$ cat src/rtl/adma_chn_wrr_arb.sv
// Weighted-round-robin / fixed-priority channel arbiter for the multi-channel AXI DMA.
// A grant is held until it is accepted; each grant allows weight+1 consecutive bursts.
module adma_chn_wrr_arb #(
   parameter int CHN_NUM  = 4,
   parameter int CHN_ID_W = 2,
   parameter int ARB_W    = 3
) (
   input  logic                     aclk,
   input  logic                     areset,
   input  logic [CHN_NUM-1:0]       chn_req_i,
   input  logic [CHN_NUM-1:0]       chn_en_i,
   input  logic [CHN_NUM*ARB_W-1:0] chn_weight_i,
   input  logic                     arb_mode_i,
   output logic                     grant_valid_o,
   input  logic                     grant_ready_i,
   output logic [CHN_ID_W-1:0]      grant_id_o,
   output logic [CHN_NUM-1:0]       grant_onehot_o,
   output logic                     grant_last_o
);

   typedef enum logic {IDLE, GRANT} state_t;

   localparam logic [CHN_NUM-1:0] ONE_VEC = CHN_NUM'(1);
   localparam logic [ARB_W:0]     CRED_ONE = (ARB_W+1)'(1);

   state_t               state_reg;
   logic [CHN_ID_W-1:0]  ptr_reg;
   logic [ARB_W:0]       credit_reg;
   logic                 valid_reg;
   logic                 last_reg;
   logic [CHN_ID_W-1:0]  id_reg;
   logic [CHN_NUM-1:0]   onehot_reg;

   logic [CHN_NUM-1:0]   elig;
   logic [CHN_NUM-1:0]   elig_ex;
   logic                 cur_elig;
   logic                 lower_elig;
   logic                 all_found;
   logic [CHN_ID_W-1:0]  all_idx;
   logic                 ex_found;
   logic [CHN_ID_W-1:0]  ex_idx;
   logic [ARB_W:0]       credit_dec;
   logic                 load_en;
   logic                 dec_en;
   logic                 drop_en;
   logic [CHN_ID_W-1:0]  load_idx;
   logic [ARB_W-1:0]     load_weight;
   logic [ARB_W:0]       load_credit;
   logic [CHN_ID_W-1:0]  ptr_next;

   // Returns {found, index}: first set bit of m scanning upward from p (wrapping),
   // or the lowest set bit when fp is high.
   function automatic logic [CHN_ID_W:0] pick(input logic [CHN_NUM-1:0] m,
                                              input logic [CHN_ID_W-1:0] p,
                                              input logic fp);
      logic                found;
      logic [CHN_ID_W-1:0] idx;
      logic [CHN_NUM-1:0]  sh;
      int                  k;
      found = 1'b0;
      idx   = '0;
      for (int i = 0; i < CHN_NUM; i++) begin
         k  = fp ? i : (int'(p) + i) % CHN_NUM;
         sh = m >> k;
         if (!found && sh[0]) begin
            found = 1'b1;
            idx   = CHN_ID_W'(k);
         end
      end
      return {found, idx};
   endfunction

   always_comb begin
      elig       = chn_req_i & chn_en_i;
      elig_ex    = elig & ~onehot_reg;
      cur_elig   = |(elig & onehot_reg);
      lower_elig = |(elig & (onehot_reg - ONE_VEC));
      {all_found, all_idx} = pick(elig, ptr_reg, arb_mode_i);
      {ex_found, ex_idx}   = pick(elig_ex, ptr_reg, arb_mode_i);
      credit_dec = credit_reg - CRED_ONE;

      load_en  = 1'b0;
      dec_en   = 1'b0;
      drop_en  = 1'b0;
      load_idx = all_idx;
      case (state_reg)
         IDLE: load_en = all_found;
         GRANT: begin
            if (grant_ready_i) begin
               // In fixed-priority mode a lower index pre-empts remaining credit.
               if (arb_mode_i && lower_elig) begin
                  load_en = 1'b1;
               end else if ((credit_dec != '0) && cur_elig) begin
                  dec_en = 1'b1;
               end else if (ex_found) begin
                  load_en  = 1'b1;
                  load_idx = ex_idx;
               end else if (cur_elig) begin
                  load_en  = 1'b1;
                  load_idx = id_reg;
               end else begin
                  drop_en = 1'b1;
               end
            end
         end
         default: ;
      endcase

      load_weight = ARB_W'(chn_weight_i >> (int'(load_idx) * ARB_W));
      load_credit = (ARB_W+1)'(load_weight) + CRED_ONE;
      ptr_next    = (int'(load_idx) == CHN_NUM - 1) ? '0 : load_idx + CHN_ID_W'(1);
   end

   always_ff @(posedge aclk) begin
      if (areset) begin
         state_reg  <= IDLE;
         ptr_reg    <= '0;
         credit_reg <= '0;
         valid_reg  <= 1'b0;
         last_reg   <= 1'b0;
         id_reg     <= '0;
         onehot_reg <= '0;
      end else if (load_en) begin
         state_reg  <= GRANT;
         valid_reg  <= 1'b1;
         id_reg     <= load_idx;
         onehot_reg <= ONE_VEC << load_idx;
         credit_reg <= load_credit;
         last_reg   <= (load_credit == CRED_ONE);
         ptr_reg    <= ptr_next;
      end else if (dec_en) begin
         credit_reg <= credit_dec;
         last_reg   <= (credit_dec == CRED_ONE);
      end else if (drop_en) begin
         state_reg  <= IDLE;
         valid_reg  <= 1'b0;
         onehot_reg <= '0;
         last_reg   <= 1'b0;
         credit_reg <= '0;
      end
   end

   assign grant_valid_o  = valid_reg;
   assign grant_id_o     = id_reg;
   assign grant_onehot_o = onehot_reg;
   assign grant_last_o   = last_reg;

endmodule

$ cat config.mk
export PLATFORM = asap7
export DESIGN_NAME = adma_chn_wrr_arb
export DESIGN_NICKNAME = d
export VERILOG_FILES = /design/src/rtl/adma_chn_wrr_arb.sv
export SDC_FILE = /design/constraint.sdc
export NUM_CORES = 1
export LEC_CHECK = 0
export CAP_MARGIN = 20
export CORE_MARGIN = 1
export CORE_UTILIZATION = 40
export CORNER = TC
export CTS_CLUSTER_DIAMETER = 8
export DETAILED_ROUTE_END_ITERATION = 8
export DONT_BUFFER_PORTS = 1
export SETUP_SLACK_MARGIN = 40.0
export SLEW_MARGIN = 20
export SYNTH_ARGS = -nofsm -noshare
export SYNTH_HDL_FRONTEND = slang
export SYNTH_SLANG_ARGS = --single-unit
$ cat constraint.sdc
# times in ps, capacitances in fF
create_clock -name aclk -period 581 [get_ports aclk]
set_clock_uncertainty 5 [all_clocks]
set_input_delay 29.05 -clock aclk [delete_from_list [all_inputs] [get_ports aclk]]
set_output_delay 29.05 -clock aclk [all_outputs]
set_load 1 [all_outputs]
$ cat asap7_excerpts/config.mk
# Excerpt of asap7/config.mk
# The design's config.mk overrides what is set with ?=.
export DONT_USE_CELLS          = *x1p*_ASAP7* *xp*_ASAP7*
export DONT_USE_CELLS          += SDF* ICG*
export PLACE_DENSITY ?= 0.60
export MIN_ROUTING_LAYER       ?= M2
export MIN_CLK_ROUTING_LAYER   ?= M4
export MAX_ROUTING_LAYER       ?= M7
$ cat asap7_excerpts/tech.lef
# Excerpt of asap7/lef/asap7_tech_1x_201209.lef
LAYER M2
  TYPE ROUTING ;
  DIRECTION HORIZONTAL ;
  WIDTH 0.018 ;
  PITCH 0.045 0.036 ;
END M2
LAYER M3
  TYPE ROUTING ;
  DIRECTION VERTICAL ;
  PITCH 0.036 ;
  WIDTH 0.018 ;
END M3
LAYER M4
  TYPE ROUTING ;
  DIRECTION HORIZONTAL ;
  PITCH 0.048 ;
  WIDTH 0.024 ;
END M4
LAYER M5
  TYPE ROUTING ;
  DIRECTION VERTICAL ;
  PITCH 0.048 ;
  WIDTH 0.024 ;
END M5
LAYER M6
  TYPE ROUTING ;
  DIRECTION HORIZONTAL ;
  PITCH 0.064 ;
  WIDTH 0.032 ;
END M6
LAYER M7
  TYPE ROUTING ;
  DIRECTION VERTICAL ;
  PITCH 0.064 ;
  WIDTH 0.032 ;
  TYPE ROUTING ;
  DIRECTION VERTICAL ;
END M7
# Excerpt of asap7/lef/asap7sc7p5t_28_R_1x_220121a.lef
SITE asap7sc7p5t
  CLASS CORE ;
  SIZE 0.054 BY 0.270 ;
END asap7sc7p5t
$ cat asap7_excerpts/setRC.tcl
# Excerpt of asap7/setRC.tcl
# kohm/um and fF/um, for estimates until the routed wires are extracted.
set_layer_rc -layer M2 -resistance 4.62311E-02 -capacitance 1.84542E-01
set_layer_rc -layer M3 -resistance 3.63251E-02 -capacitance 1.53955E-01
set_layer_rc -layer M4 -resistance 2.03083E-02 -capacitance 1.89434E-01
set_layer_rc -layer M5 -resistance 1.93005E-02 -capacitance 1.71593E-01
set_layer_rc -layer M6 -resistance 1.18619E-02 -capacitance 1.76146E-01
set_layer_rc -layer M7 -resistance 1.25311E-02 -capacitance 1.47030E-01
set_wire_rc -signal -resistance 3.23151E-02 -capacitance 1.73323E-01
set_wire_rc -clock -resistance 5.13971E-02 -capacitance 1.44549E-01
$ cat asap7_excerpts/cells.lib
/* Excerpt of the cell library that the flow read, with its values unchanged. It holds, for a
   selection of cell families, the type with the most total area after synthesis (run 1). Some cells
   of the worst setup path after layout (run 1) are included. Delay tables are given for some arcs
   of that path, cut to the rows and columns near its slews and loads. Where several tables fit an
   arc's edges, the slowest sets its delay; tables that set no delay on this path are left out.
   Units and nominal conditions, the same in each file, are given once. Everything else is left out.
   */
/* asap7/lib/NLDM/asap7sc7p5t_AO_RVT_TT_nldm_211120.lib.gz */
library (asap7sc7p5t_AO_RVT_TT_nldm_211120) {
  delay_model : table_lookup;
  capacitive_load_unit (1,ff);
  leakage_power_unit : "1pW";
  time_unit : "1ps";
  voltage_unit : "1V";
  nom_temperature : 25;
  nom_voltage : 0.7;
  operating_conditions (PVT_0P7V_25C) {
    process : 1;
    temperature : 25;
    voltage : 0.7;
  }
  lu_table_template (delay_template_7x7_x1) {
    variable_1 : input_net_transition;
    variable_2 : total_output_net_capacitance;
  }
  cell (AO21x1_ASAP7_75t_R) {
    area : 0.08748;
    leakage_power () {
      value : 121.333;
    }
    pin (Y) {
      direction : output;
      function : "(A1 * A2) + (B)";
      timing () {
        related_pin : "A2";
        timing_sense : positive_unate;
        timing_type : combinational;
        cell_fall (delay_template_7x7_x1) {
          index_1 ("20, 40, 80");
          index_2 ("5.76, 11.52");
          values ( \
            "41.2373, 60.0472", \
            "46.514, 65.2414", \
            "53.7463, 72.7057" \
          );
        }
      }
    }
    pin (A1) {
      direction : input;
      capacitance : 0.556025;
    }
    pin (A2) {
      direction : input;
      capacitance : 0.57002;
    }
    pin (B) {
      direction : input;
      capacitance : 0.570737;
    }
  }
}
/* asap7/lib/NLDM/asap7sc7p5t_INVBUF_RVT_TT_nldm_220122.lib.gz */
library (asap7sc7p5t_INVBUF_RVT_TT_nldm_211120) {
  lu_table_template (delay_template_7x7_x1) {
    variable_1 : input_net_transition;
    variable_2 : total_output_net_capacitance;
  }
  cell (BUFx3_ASAP7_75t_R) {
    area : 0.08748;
    pin (Y) {
      direction : output;
      function : "A";
      timing () {
        related_pin : "A";
        timing_sense : positive_unate;
        timing_type : combinational;
        cell_fall (delay_template_7x7_x1) {
          index_1 ("20, 40, 80");
          index_2 ("2.88, 5.76, 11.52, 23.04");
          values ( \
            "24.2364, 27.9728, 34.4761, 47.1618", \
            "30.5576, 34.4179, 41.1153, 53.6814", \
            "39.3076, 43.3931, 50.3196, 63.009" \
          );
        }
      }
    }
    pin (A) {
      direction : input;
      capacitance : 0.62959;
    }
  }
}
/* asap7/lib/NLDM/asap7sc7p5t_OA_RVT_TT_nldm_211120.lib.gz */
library (asap7sc7p5t_OA_RVT_TT_nldm_211120) {
  lu_table_template (delay_template_7x7_x1) {
    variable_1 : input_net_transition;
    variable_2 : total_output_net_capacitance;
  }
  cell (OA211x2_ASAP7_75t_R) {
    area : 0.11664;
    leakage_power () {
      value : 158.446;
    }
    pin (Y) {
      direction : output;
      function : "(A1 * B * C) + (A2 * B * C)";
      timing () {
        related_pin : "C";
        timing_sense : positive_unate;
        timing_type : combinational;
        when : "(A1 * A2 * B)";
        cell_fall (delay_template_7x7_x1) {
          index_1 ("40, 80");
          index_2 ("1.44, 2.88, 5.76");
          values ( \
            "49.774, 53.8421, 60.2916", \
            "64.0913, 68.2256, 74.6866" \
          );
        }
      }
    }
    pin (A1) {
      direction : input;
      capacitance : 0.488092;
    }
    pin (A2) {
      direction : input;
      capacitance : 0.516908;
    }
    pin (B) {
      direction : input;
      capacitance : 0.393812;
    }
    pin (C) {
      direction : input;
      capacitance : 0.404454;
    }
  }
}
/* asap7/lib/NLDM/asap7sc7p5t_SEQ_RVT_TT_nldm_220123.lib */
library (asap7sc7p5t_SEQ_RVT_TT_nldm_220123) {
  lu_table_template (delay_template_7x7) {
    variable_1 : input_net_transition;
    variable_2 : total_output_net_capacitance;
  }
  cell (DFFHQNx1_ASAP7_75t_R) {
    area : 0.2916;
    leakage_power () {
      value : 229.737;
    }
    pin (QN) {
      direction : output;
      function : "IQN";
      timing () {
        related_pin : "CLK";
        timing_sense : non_unate;
        timing_type : rising_edge;
        cell_rise (delay_template_7x7) {
          index_1 ("20, 40, 80");
          index_2 ("5.76, 11.52");
          values ( \
            "77.9935, 101.628", \
            "83.3979, 107.046", \
            "90.8352, 114.478" \
          );
        }
      }
    }
    pin (CLK) {
      direction : input;
      capacitance : 0.474736;
    }
    pin (D) {
      direction : input;
      capacitance : 0.558822;
    }
    ff (IQN,IQNN) {
      clocked_on : "CLK";
      next_state : "!D";
    }
  }
}
/* asap7/lib/NLDM/asap7sc7p5t_SIMPLE_RVT_TT_nldm_211120.lib.gz */
library (asap7sc7p5t_SIMPLE_RVT_TT_nldm_211120) {
  lu_table_template (delay_template_7x7_x1) {
    variable_1 : input_net_transition;
    variable_2 : total_output_net_capacitance;
  }
  cell (AND2x2_ASAP7_75t_R) {
    area : 0.08748;
    leakage_power () {
      value : 149.786;
    }
    pin (Y) {
      direction : output;
      function : "(A * B)";
    }
    pin (A) {
      direction : input;
      capacitance : 0.483326;
    }
    pin (B) {
      direction : input;
      capacitance : 0.526322;
    }
  }
  cell (AND3x1_ASAP7_75t_R) {
    area : 0.08748;
    pin (Y) {
      direction : output;
      function : "(A * B * C)";
      timing () {
        related_pin : "B";
        timing_sense : positive_unate;
        timing_type : combinational;
        cell_fall (delay_template_7x7_x1) {
          index_1 ("20, 40, 80");
          index_2 ("0.72, 1.44, 2.88");
          values ( \
            "19.7583, 22.4385, 27.3335", \
            "24.8667, 27.6454, 32.6509", \
            "31.8246, 34.7575, 39.8673" \
          );
        }
      }
    }
    pin (A) {
      direction : input;
      capacitance : 0.589755;
    }
    pin (B) {
      direction : input;
      capacitance : 0.553015;
    }
    pin (C) {
      direction : input;
      capacitance : 0.55229;
    }
  }
  cell (NAND2x1_ASAP7_75t_R) {
    area : 0.08748;
    leakage_power () {
      value : 91.2355;
    }
    pin (Y) {
      direction : output;
      function : "(!A) + (!B)";
    }
    pin (A) {
      direction : input;
      capacitance : 0.990183;
    }
    pin (B) {
      direction : input;
      capacitance : 0.990331;
    }
  }
  cell (NOR2x1_ASAP7_75t_R) {
    area : 0.08748;
    pin (Y) {
      direction : output;
      function : "(!A * !B)";
      timing () {
        related_pin : "A";
        timing_sense : negative_unate;
        timing_type : combinational;
        cell_fall (delay_template_7x7_x1) {
          index_1 ("40, 80");
          index_2 ("2.88, 5.76");
          values ( \
            "28.065, 37.7846", \
            "37.7984, 50.833" \
          );
        }
      }
    }
    pin (A) {
      direction : input;
      capacitance : 1.00136;
    }
    pin (B) {
      direction : input;
      capacitance : 1.01718;
    }
  }
  cell (OR3x1_ASAP7_75t_R) {
    area : 0.08748;
    pin (Y) {
      direction : output;
      function : "(A) + (B) + (C)";
      timing () {
        related_pin : "B";
        timing_sense : positive_unate;
        timing_type : combinational;
        cell_fall (delay_template_7x7_x1) {
          index_1 ("10, 20, 40");
          index_2 ("0.72, 1.44, 2.88");
          values ( \
            "28.5706, 32.1562, 38.094", \
            "30.9661, 34.5532, 40.4876", \
            "35.4464, 39.0772, 45.0603" \
          );
        }
      }
    }
    pin (A) {
      direction : input;
      capacitance : 0.591509;
    }
    pin (B) {
      direction : input;
      capacitance : 0.553062;
    }
    pin (C) {
      direction : input;
      capacitance : 0.553348;
    }
  }
}
# Use of the excerpt's cells after synthesis (run 1)
# cell_type count area_um2
set synth_cell_usage {}
lappend synth_cell_usage {DFFHQNx1 14 4.082}
lappend synth_cell_usage {OA211x2 16 1.866}
lappend synth_cell_usage {NAND2x1 20 1.750}
lappend synth_cell_usage {AO21x1 17 1.487}
lappend synth_cell_usage {AND2x2 15 1.312}
lappend synth_cell_usage {NOR2x1 12 1.050}
lappend synth_cell_usage {AND3x1 11 0.962}
lappend synth_cell_usage {OR3x1 7 0.612}
lappend synth_cell_usage {BUFx3 2 0.175}
lappend synth_cell_usage {{other types (32)} 127 14.493}
lappend synth_cell_usage {total 241 27.789}

# Cell delays on the worst setup path of the routed design (run 1)
# With extracted wires. A load is pins plus wire; the timer also models wire resistance, so a delay can differ from the table's value at that load.
dict set report layout_path_start {
  path_type {register -> register}
  launch_clk_at_ps 42.9
}
# cell_type arc edges wire_delay_in_ps in_slew_ps output_load_fF cell_delay_ps out_arrival_ps
set layout_path_arcs {}
lappend layout_path_arcs {DFFHQNx1 {CLK -> QN} {rise -> rise} 0.0 27.1 6.95 84.3 127.2}
lappend layout_path_arcs {NOR2x1 {A -> Y} {rise -> fall} 1.2 73.1 3.36 38.1 166.5}
lappend layout_path_arcs {BUFx3 {A -> Y} {fall -> fall} 0.1 41.5 9.50 38.3 204.9}
lappend layout_path_arcs {OR3x1 {C -> Y} {fall -> fall} 1.3 28.6 0.57 32.0 238.2}
lappend layout_path_arcs {AO21x1 {A1 -> Y} {fall -> fall} 0.0 11.1 2.46 28.2 266.5}
lappend layout_path_arcs {AND3x1 {B -> Y} {fall -> fall} 0.2 21.8 0.59 19.7 286.4}
lappend layout_path_arcs {OR5x1 {D -> Y} {fall -> fall} 0.0 7.8 1.81 51.7 338.1}
lappend layout_path_arcs {AO21x1 {A2 -> Y} {fall -> fall} 0.1 24.7 6.06 43.2 381.4}
lappend layout_path_arcs {OA211x2 {C -> Y} {fall -> fall} 0.6 47.1 1.26 51.8 433.7}
lappend layout_path_arcs {OR4x1 {C -> Y} {fall -> fall} 0.1 14.9 2.79 48.1 481.9}
lappend layout_path_arcs {OR3x1 {B -> Y} {fall -> fall} 0.2 29.0 0.98 34.2 516.4}
lappend layout_path_arcs {AOI221x1 {B1 -> Y} {fall -> rise} 0.1 13.8 0.59 14.6 531.1}
dict set report layout_path_end {
  arrival_ps 531.1
  required_ps 606.2
  path_slack_ps 75.1
}

==> results of run 1 <==
-- worst max-delay path, stage by stage (launching register included) --
cell	delay, ps
DFFHQNx1_ASAP7_75t_R	84
NOR2x1_ASAP7_75t_R	38
BUFx3_ASAP7_75t_R	38
OR3x1_ASAP7_75t_R	32
AO21x1_ASAP7_75t_R	28
AND3x1_ASAP7_75t_R	20
OR5x1_ASAP7_75t_R	52
AO21x1_ASAP7_75t_R	43
OA211x2_ASAP7_75t_R	52
OR4x1_ASAP7_75t_R	48
OR3x1_ASAP7_75t_R	34
AOI221x1_ASAP7_75t_R	15
-- per-layer routing --
layer / global-route usage (%) / share of wire [%] / up-vias
M1: - / - / 867
M2: 14.7 / 38 / 1177
M3: 13.8 / 49 / 108
M4: 1.95 / 7.7 / 28
M5: 2.30 / 4.9 / 0
M6: 0 / 0 / 0
M7: 0 / 0 / -
-- worst max-delay path by stage --
stage,end,slack (ps)
floorplan,credit_reg[3],135
global placement,credit_reg[3],71
detailed placement,credit_reg[3],63
CTS,credit_reg[3],62
global route,credit_reg[3],58
finish,credit_reg[3],75
-- cell usage in the layout, fill, tap and decap left out, types with 3 or more instances in the layout --
cell / n
AND2x2_ASAP7_75t_R: 15
AND3x1_ASAP7_75t_R: 11
AND4x1_ASAP7_75t_R: 7
AO211x2_ASAP7_75t_R: 6
AO21x1_ASAP7_75t_R: 17
AO221x1_ASAP7_75t_R: 3
AOI21x1_ASAP7_75t_R: 10
AOI22x1_ASAP7_75t_R: 4
BUFx2_ASAP7_75t_R: 5
DFFHQNx1_ASAP7_75t_R: 14
INVx1_ASAP7_75t_R: 25
NAND2x1_ASAP7_75t_R: 20
NAND3x1_ASAP7_75t_R: 3
NOR2x1_ASAP7_75t_R: 12
NOR3x1_ASAP7_75t_R: 4
OA211x2_ASAP7_75t_R: 16
OA21x2_ASAP7_75t_R: 15
OAI21x1_ASAP7_75t_R: 5
OAI22x1_ASAP7_75t_R: 4
OR2x2_ASAP7_75t_R: 6
OR3x1_ASAP7_75t_R: 7
-- power by group through the flow --
stage	logic (mW)	clock network, mW	registers [mW]
finish	0.175	0.0184	0.0614
global route	0.183	0.0192	0.0622
CTS	0.170	0.0185	0.0612
detailed placement	0.169	0	0.0624
global placement	0.170	0	0.0625
floorplan	0.175	0	0.0545
-- what timing repair did --
item	4_1_cts	5_1_grt
setup buffers	0	2
hold buffers	2	0
hold endpoints to repair	6	0
endpoints found under the setup margin	0	1
-- cells by family after synthesis --
| kind of cell | synth area share [%] |
|---|---|
| compound gates | 40.5 |
| xor+xnor | 2.94 |
| buf+inv | 9.65 |
| flops | 14.7 |
| simple gates | 32.2 |
-- final cells by class --
cell class                 instances  area, µm²  area share (%)
timing repair buffer               5      0.467            1.62
sequential                        14       4.08            14.2
tap                               60       1.75            6.07
multi-input combinational        188       21.0            73.0
clock buffer                       4      0.335            1.16
inverter                          26       1.15            4.00
==> results summary, run 1 <==
The total half-perimeter wirelength after legalization and detailed placement came out at 484 µm. The post-route core utilization is 43.1%. The final layout contains routed wiring with a total length of 597 µm. The die covers 107 µm². The number of global-route vias before repair is 2035.

The maximum buffer depth of the clock tree is 2. Once the floorplan was initialized, standard cells occupied 41.5% of the core. The worst setup path is launched from a flop. The fmax is 1980 MHz. The deepest level of the CTS H-tree is 1. The kind of end point of the critical path is a flop. For this run, the leading register cell type out of synthesis is DFFHQNx1_ASAP7_75t_R.

The area of the placeable core is 66.9 µm². Cell internal power was estimated by the tool at 139 µW. The endpoint identified for the worst register-to-register timing path is credit_reg[3].

The tightest min-delay check is of the in2reg type. The number of stages on the worst hold path came out at 3. The arrival time at the worst endpoint is 531 ps. TritonCTS built the clock tree.

The leakage power summed over all cells is 21.8 nW. The count of buffers inserted at the top-level ports is 0. The CTS buffer count came out at 3. The share of layout cells above drive strength 1 came out at 34.2%. The total number of placement rows came out at 30.

The number of inserted diodes came out at 0. The hold path startpoint is grant_ready_i. Dividing the detail-routed wire length by the instance count gives 2.01 µm. The first global-routing pass estimated 964 µm of wire. The number of maximum-capacitance constraint violations came out at 0. The depth of the worst register-to-register path came out at 11. The worst min-delay path endpoint is credit_reg[3].

The number of failing setup endpoints in the final timing report came out at 0. The total net switching power came out at 116 µW. The final count of hold timing violations is 0. The all-layer global routing usage is 6.79%. The M4 wire length is 46 µm.

Gates resized during post-CTS repair numbered 0. The total vias in the final route is 2180. The critical path starts at ptr_reg[0].

The clock period minus final worst setup slack is 506 ps. Headroom to the max-slew limit came out at 63.4%. The number of iterations in the first detailed-routing pass came out at 4. For this run, design rule violations remaining after detail routing come to 0. The I/O pin count came out at 32. The final non-filler cell total is 297.

The post-synthesis sequential area ratio is 14.7%. The remaining global-route overflow is 0. The startpoint identified for the worst register-to-register timing path is ptr_reg[0]. The worst hold slack across all endpoints is 0.999 ps. For the worst-skew pair, the clock arrives at the later sink with an insertion delay of 43 ps. The run finished with clean final reports. The setup path with the least slack is of type reg2reg. At the worst endpoint, the required time is 606 ps.

The remaining number of nets flagged by the antenna check after routing is 0. Routability-driven placement finished with a final weighted congestion of 0.538. The switching share of power is 45.5%. After clock tree synthesis, the clock-pin slew on the worst setup and hold paths is 28 ps. The post-synthesis register bit count is 14. The worst setup slack after placement is 63.3 ps. In the post-synthesis netlist, the biggest area contributors are DFFHQNx1_ASAP7_75t_R (15%), OA211x2_ASAP7_75t_R (6.7%), NAND2x1_ASAP7_75t_R (6.3%). With fillers left out, the area of the finished cells amounts to 28.8 µm². The power per cell area is 8860 mW/mm². The routed length on M2 is 228 µm. At the pin with the least slew margin, the transition time is 117 ps. The setup TNS after final layout came out at 0 ps. The portion of total power attributed to the clock network is 7.2%. The synthesis-to-layout area growth came out at 3.67%. The M3 routed wirelength came out at 293 µm. The starting DRC count in detailed routing is 67. Entering global routing, the biggest net connects 15 pins. The number of pins exceeding their max-slew limit in the final report came out at 0. The count of distinct cell types in the synthesized netlist came out at 41. The vertical extent of the die came out at 10.3 µm. The number of cells produced by synthesis came out at 241. The overall power is 255 µW. Counting instances in the post-synthesis netlist gives the leading cell types as INVx1_ASAP7_75t_R (25), NAND2x1_ASAP7_75t_R (20), AO21x1_ASAP7_75t_R (17), OA211x2_ASAP7_75t_R (16). Counting every sink on the clock net gives 14. The most common cell in the synthesized netlist is INVx1_ASAP7_75t_R. A synthesized cell averages 0.115 µm². The part of the power in combinational logic came out at 68.7%.

The average via count per standard cell came out at 7.34. Of all flip-flops after synthesis, the portion carrying an async set or reset was 0%. The register-to-register setup slack came out at 75 ps. The count of synthesis-stage warnings from yosys came out at 1.

The post-synthesis net count is 265. After filler insertion, the fill cell instance count of the layout stands at 378. The final critical path takes up 87.1% of the cycle.

The largest total area in the synthesized netlist belongs to DFFHQNx1_ASAP7_75t_R. The sequential power share is 24.1%. The portion of synthesized cell area occupied by the leading cell type is 14.7%. The cell area after placement is 28.1 µm².

The top fanout value on the critical path is 10. The width of the die came out at 10.3 µm. The cell count after placement came out at 289. The synthesized netlist occupies a cell area of 27.8 µm².

The final worst-path setup slack came out at 75.1 ps. After the last flow step, the layout net total stands at 262. The worst ir drop on vdd is 1910 µV. The master cell of the clock root buffer is BUFx2_ASAP7_75t_R. Setup repair after global routing left no endpoint under its margin.
No activity file was read; power rests on OpenSTA's default activity.
==> inputs of run 2 (changes only) <==
Settings changed: ABC_AREA set to 1.
==> run 2 against run 1 <==
  * Sequential power up 3.6%
  * Critical path depth increased by 2
  * Sequential share of layout area decreased by 1.6 points
  * Register-to-register slack gained 11 ps
  * Sequential cell count unchanged
  * Critical endpoint unchanged
==> results summary, run 2 <==
The M4 wire length came out at 34 µm (was 46 µm). The routed length on M2 came out at 227 µm (was 228 µm). The deepest level of the CTS H-tree is 1 (unchanged). The most used standard cell by instance count after synthesis is NAND2x1_ASAP7_75t_R (was INVx1_ASAP7_75t_R). The total number of placement rows was 32 (was 30). The all-layer global routing usage came out at 6.72% (was 6.79%). The top fanout value on the critical path came to 14 (was 10).

The slew at the pin closest to its max-slew limit is 99.9 ps (was 117 ps). The post-cts sizing count came out at 0 (unchanged). The area fraction in and, or, nand and nor cells after synthesis was 42.6% (was 32.2%). The final non-filler cell total is 356 (was 297). The width of the die came out at 10.8 µm (was 10.3 µm).

The effective utilization at floorplan was 41.1% (was 41.5%). The post-synthesis net count came out at 316 (was 265). The arrival time at the worst endpoint is 521 ps (was 531 ps). The clock tree from TritonCTS is done (unchanged). The dominant combinational cell family by area after synthesis is simple AND/OR/NAND/NOR gates (was compound AO/OA/AOI/OAI gates). The kind of end point of the critical path is a flop (unchanged). The global-route wire length before repair was 1000 µm (was 964 µm). The area of the placeable core is 75.6 µm² (was 66.9 µm²). The number of failing setup endpoints in the final timing report came out at 0 (unchanged).

The leakage power summed over all cells is 23.7 nW (was 21.8 nW). The final RePlAce weighted congestion was 0.578 (was 0.538). The count of synthesis-stage warnings from yosys is 1 (unchanged). Commonest cells in the synthesized netlist: NAND2x1_ASAP7_75t_R (58), INVx1_ASAP7_75t_R (41), AOI21x1_ASAP7_75t_R (39), OAI21x1_ASAP7_75t_R (31), NOR2x1_ASAP7_75t_R (28) (was INVx1_ASAP7_75t_R (25), NAND2x1_ASAP7_75t_R (20), AO21x1_ASAP7_75t_R (17), OA211x2_ASAP7_75t_R (16)). The fill cell instance count of the final layout is 455 (was 378). The type of the setup path with the least slack is reg2reg (unchanged). The share of layout cells above drive strength 1 came out at 14.7% (was 34.2%). The depth of the worst register-to-register path is 13 (was 11).

Setup repair after global routing missed its margin: false (unchanged). The count of distinct cell types in the synthesized netlist is 29 (was 41). The portion of synthesized cell area occupied by the leading cell type is 16.3% (was 14.7%). The clock period minus final worst setup slack is 495 ps (was 506 ps). The setup TNS after final layout is 0 ps (unchanged). The synthesis-to-layout area growth is 4.79% (was 3.67%).

The maximum buffer depth of the clock tree is 2 (unchanged). The number of nets in the final layout came to 318 (was 262). The worst slew margin relative to its limit is 68.8% (was 63.4%). The fmax came to 2020 MHz (was 1980 MHz). The count of buffers inserted at the top-level ports is 0 (unchanged).

Result of the run: finished, final reports clean (unchanged). The I/O pin count is 32 (unchanged). The clock slew at the register clock pins of the worst setup and hold paths was 25 ps (was 28 ps). The number of inserted diodes is 0 (unchanged). The arithmetic-cell share of the synthesized area counting full adders, half adders and majority gates came out at 0% (unchanged). The CTS buffer count came out at 3 (unchanged). The synthesized area is 31.1 µm² (was 27.8 µm²). The master cell of the clock root buffer is BUFx2_ASAP7_75t_R (unchanged). The kind of start point of the critical path is a flop (unchanged). The worst setup slack after placement is 84.2 ps (was 63.3 ps).

The M3 routed wirelength came out at 306 µm (was 293 µm). The destination of the worst register-to-register timing path was credit_reg[3] (unchanged). Biggest area contributors in the synthesized netlist: NAND2x1_ASAP7_75t_R (16%), AOI21x1_ASAP7_75t_R (15%), DFFHQNx1_ASAP7_75t_R (13%) (was DFFHQNx1_ASAP7_75t_R (15%), OA211x2_ASAP7_75t_R (6.7%), NAND2x1_ASAP7_75t_R (6.3%)). The number of maximum-capacitance constraint violations came out at 0 (unchanged).

The later-pin clock latency in the skew report is 42 ps (was 43 ps). The average via count per standard cell is 6.41 (was 7.34). The post-synthesis register bit count was 14 (unchanged).

The power per cell area came out at 12100 mW/mm² (was 8860 mW/mm²). The remaining number of nets flagged by the antenna check after routing came out at 0 (unchanged). The final worst-path setup slack was 85.8 ps (was 75.1 ps). The starting DRC count in detailed routing came out at 41 (was 67). The leading cell type in the layout, fill and taps excluded is NAND2x1_ASAP7_75t_R (was INVx1_ASAP7_75t_R).

The clock sink count is 14 (unchanged). The most used flip-flop cell after synthesis is DFFHQNx1_ASAP7_75t_R (unchanged). The vertical extent of the die is 10.8 µm (was 10.3 µm). The final count of hold timing violations came out at 0 (unchanged). The share of flip-flops with an asynchronous set or reset after synthesis came out at 0% (unchanged). The timing endpoint of the critical path is credit_reg[3] (unchanged). The number of cells produced by synthesis came out at 292 (was 241). The top cell type by total area after synthesis is NAND2x1_ASAP7_75t_R (was DFFHQNx1_ASAP7_75t_R). The mean area per synthesized cell is 0.106 µm² (was 0.115 µm²). The count of unresolved DRC violations after routing came to 0 (unchanged).

The final wirelength is 596 µm (was 597 µm). The required time reported for the critical path endpoint came out at 607 ps (was 606 ps). The total half-perimeter wirelength after legalization and detailed placement is 513 µm (was 484 µm).

The critical path launch point is ptr_reg[0] (unchanged). The overall power came out at 394 µW (was 255 µW). The number of global-route vias before repair is 2253 (was 2035). The class of the worst hold path is in2reg (unchanged). The fraction of the cycle the final worst path needs is 85.2% (was 87.1%). The final routed wire length divided by cell count was 1.67 µm (was 2.01 µm). The worst ir drop on vdd is 2460 µV (was 1910 µV). The register-to-register setup slack came out at 86 ps (was 75 ps).

The total vias in the final route came out at 2281 (was 2180). The pin count of the biggest net entering global routing came out at 15 (unchanged). The final design area excluding fillers was 32.6 µm² (was 28.8 µm²). The post-synthesis xor/xnor area fraction is 1.08% (was 2.94%). The number of iterations in the first detailed-routing pass came to 4 (unchanged). The number of pins exceeding their max-slew limit in the final report came to 0 (unchanged). The die area came to 117 µm² (was 107 µm²). The launch instance of the worst register-to-register path was ptr_reg[0] (unchanged). The cell count after placement is 351 (was 289). The post-synthesis sequential area ratio came out at 13.1% (was 14.7%). The share of the synthesized area in compound gates (AO/OA/AOI/OAI) is 33.4% (was 40.5%).

Most frequent cells in the layout: NAND2x1_ASAP7_75t_R (58), INVx1_ASAP7_75t_R (41), AOI21x1_ASAP7_75t_R (39) (was INVx1_ASAP7_75t_R (25), NAND2x1_ASAP7_75t_R (20), AO21x1_ASAP7_75t_R (17)). The cell area after placement came to 32.2 µm² (was 28.1 µm²). The remaining global-route overflow came out at 0 (unchanged).
-- run 2: changes by cell type in the layout (fill, tap and decap cells not counted), moves of 6 or more --
| cell | change |
|---|---|
| NOR2x1_ASAP7_75t_R | +16 |
| OA21x2_ASAP7_75t_R | -11 |
| AO21x1_ASAP7_75t_R | -6 |
| OA211x2_ASAP7_75t_R | -15 |
| AND2x2_ASAP7_75t_R | -6 |
| AND3x1_ASAP7_75t_R | -8 |
| NOR2x2_ASAP7_75t_R | +8 |
| AOI21x1_ASAP7_75t_R | +29 |
| NAND3x1_ASAP7_75t_R | +7 |
| OAI21x1_ASAP7_75t_R | +26 |
| AO211x2_ASAP7_75t_R | -6 |
| INVx1_ASAP7_75t_R | +16 |
| NAND2x1_ASAP7_75t_R | +38 |
| AND4x1_ASAP7_75t_R | -6 |
-- run 2: cell type report --
| cell class | count | area, µm² | share of cell area [%] |
|---|---|---|---|
| clock buffers | 3 | 0.219 | 0.672 |
| inverters | 49 | 2.29 | 7.03 |
| multi-input cells | 224 | 24.0 | 73.6 |
| flip-flops and latches | 14 | 4.08 | 12.5 |
| well taps | 64 | 1.87 | 5.73 |
| repair buffers | 2 | 0.146 | 0.448 |
-- run 2: critical path, stage by stage (launching register included) --
cell and delay, ps:
DFFHQNx1_ASAP7_75t_R 72, NOR2x2_ASAP7_75t_R 49, OAI21x1_ASAP7_75t_R 67, OAI21x1_ASAP7_75t_R 30
OAI21x1_ASAP7_75t_R 24, OAI21x1_ASAP7_75t_R 21, OAI21x1_ASAP7_75t_R 25, NOR2x2_ASAP7_75t_R 19
AOI21x1_ASAP7_75t_R 44, NAND2x1_ASAP7_75t_R 18, AOI21x1_ASAP7_75t_R 23, NOR2x2_ASAP7_75t_R 26
OR4x1_ASAP7_75t_R 43, AOI21x1_ASAP7_75t_R 13
-- run 2: how the worst min path moves through the flow --
stage | start | to | slack, ps | cells after the start
4_1_cts | areset | credit_reg[1] | 1 | 2
3_5_place_dp | areset | ptr_reg[1] | 20 | 1
5_1_grt | areset | credit_reg[0] | 4 | 2
6_report | areset | credit_reg[0] | 9 | 2
3_3_place_gp | areset | ptr_reg[1] | 20 | 1
2_1_floorplan | areset | ptr_reg[1] | 48 | 2
-- run 2: kinds of logic after synthesis --
group,Yosys count
AOI/OAI and AO/OA,91
buffers and inverters,54
xor gates and xnor gates,2
and+or+nand+nor,131
DFF,14
-- run 2: power breakdown --
| part | internal [mW] | switching (mW) | leakage [nW] |
|---|---|---|---|
| logic | 0.108 | 0.209 | 20.3 |
| clock network | 0.00536 | 0.00858 | 0.205 |
| registers | 0.0508 | 0.0127 | 3.15 |
-- run 2: layer usage --
metal	part of all wire [%]	global-route usage, %
M2	38	14.2
M3	51	14.7
M6	0	0
M7	0	0
M4	5.7	1.35
M5	4.7	2.07
-- run 2: stage by stage --
step	hold slack, ps	util [%]
2_1_floorplan	47.5	-
3_3_place_gp	20.0	42.6
3_5_place_dp	20.2	42.6
4_1_cts	1.21	43.0
5_1_grt	3.98	43.1
6_report	8.89	43.1
-- run 2: timing repair --
item	4_1_cts	5_1_grt
endpoints found under the hold margin	7	1
hold buffers	1	1
setup buffers	0	0
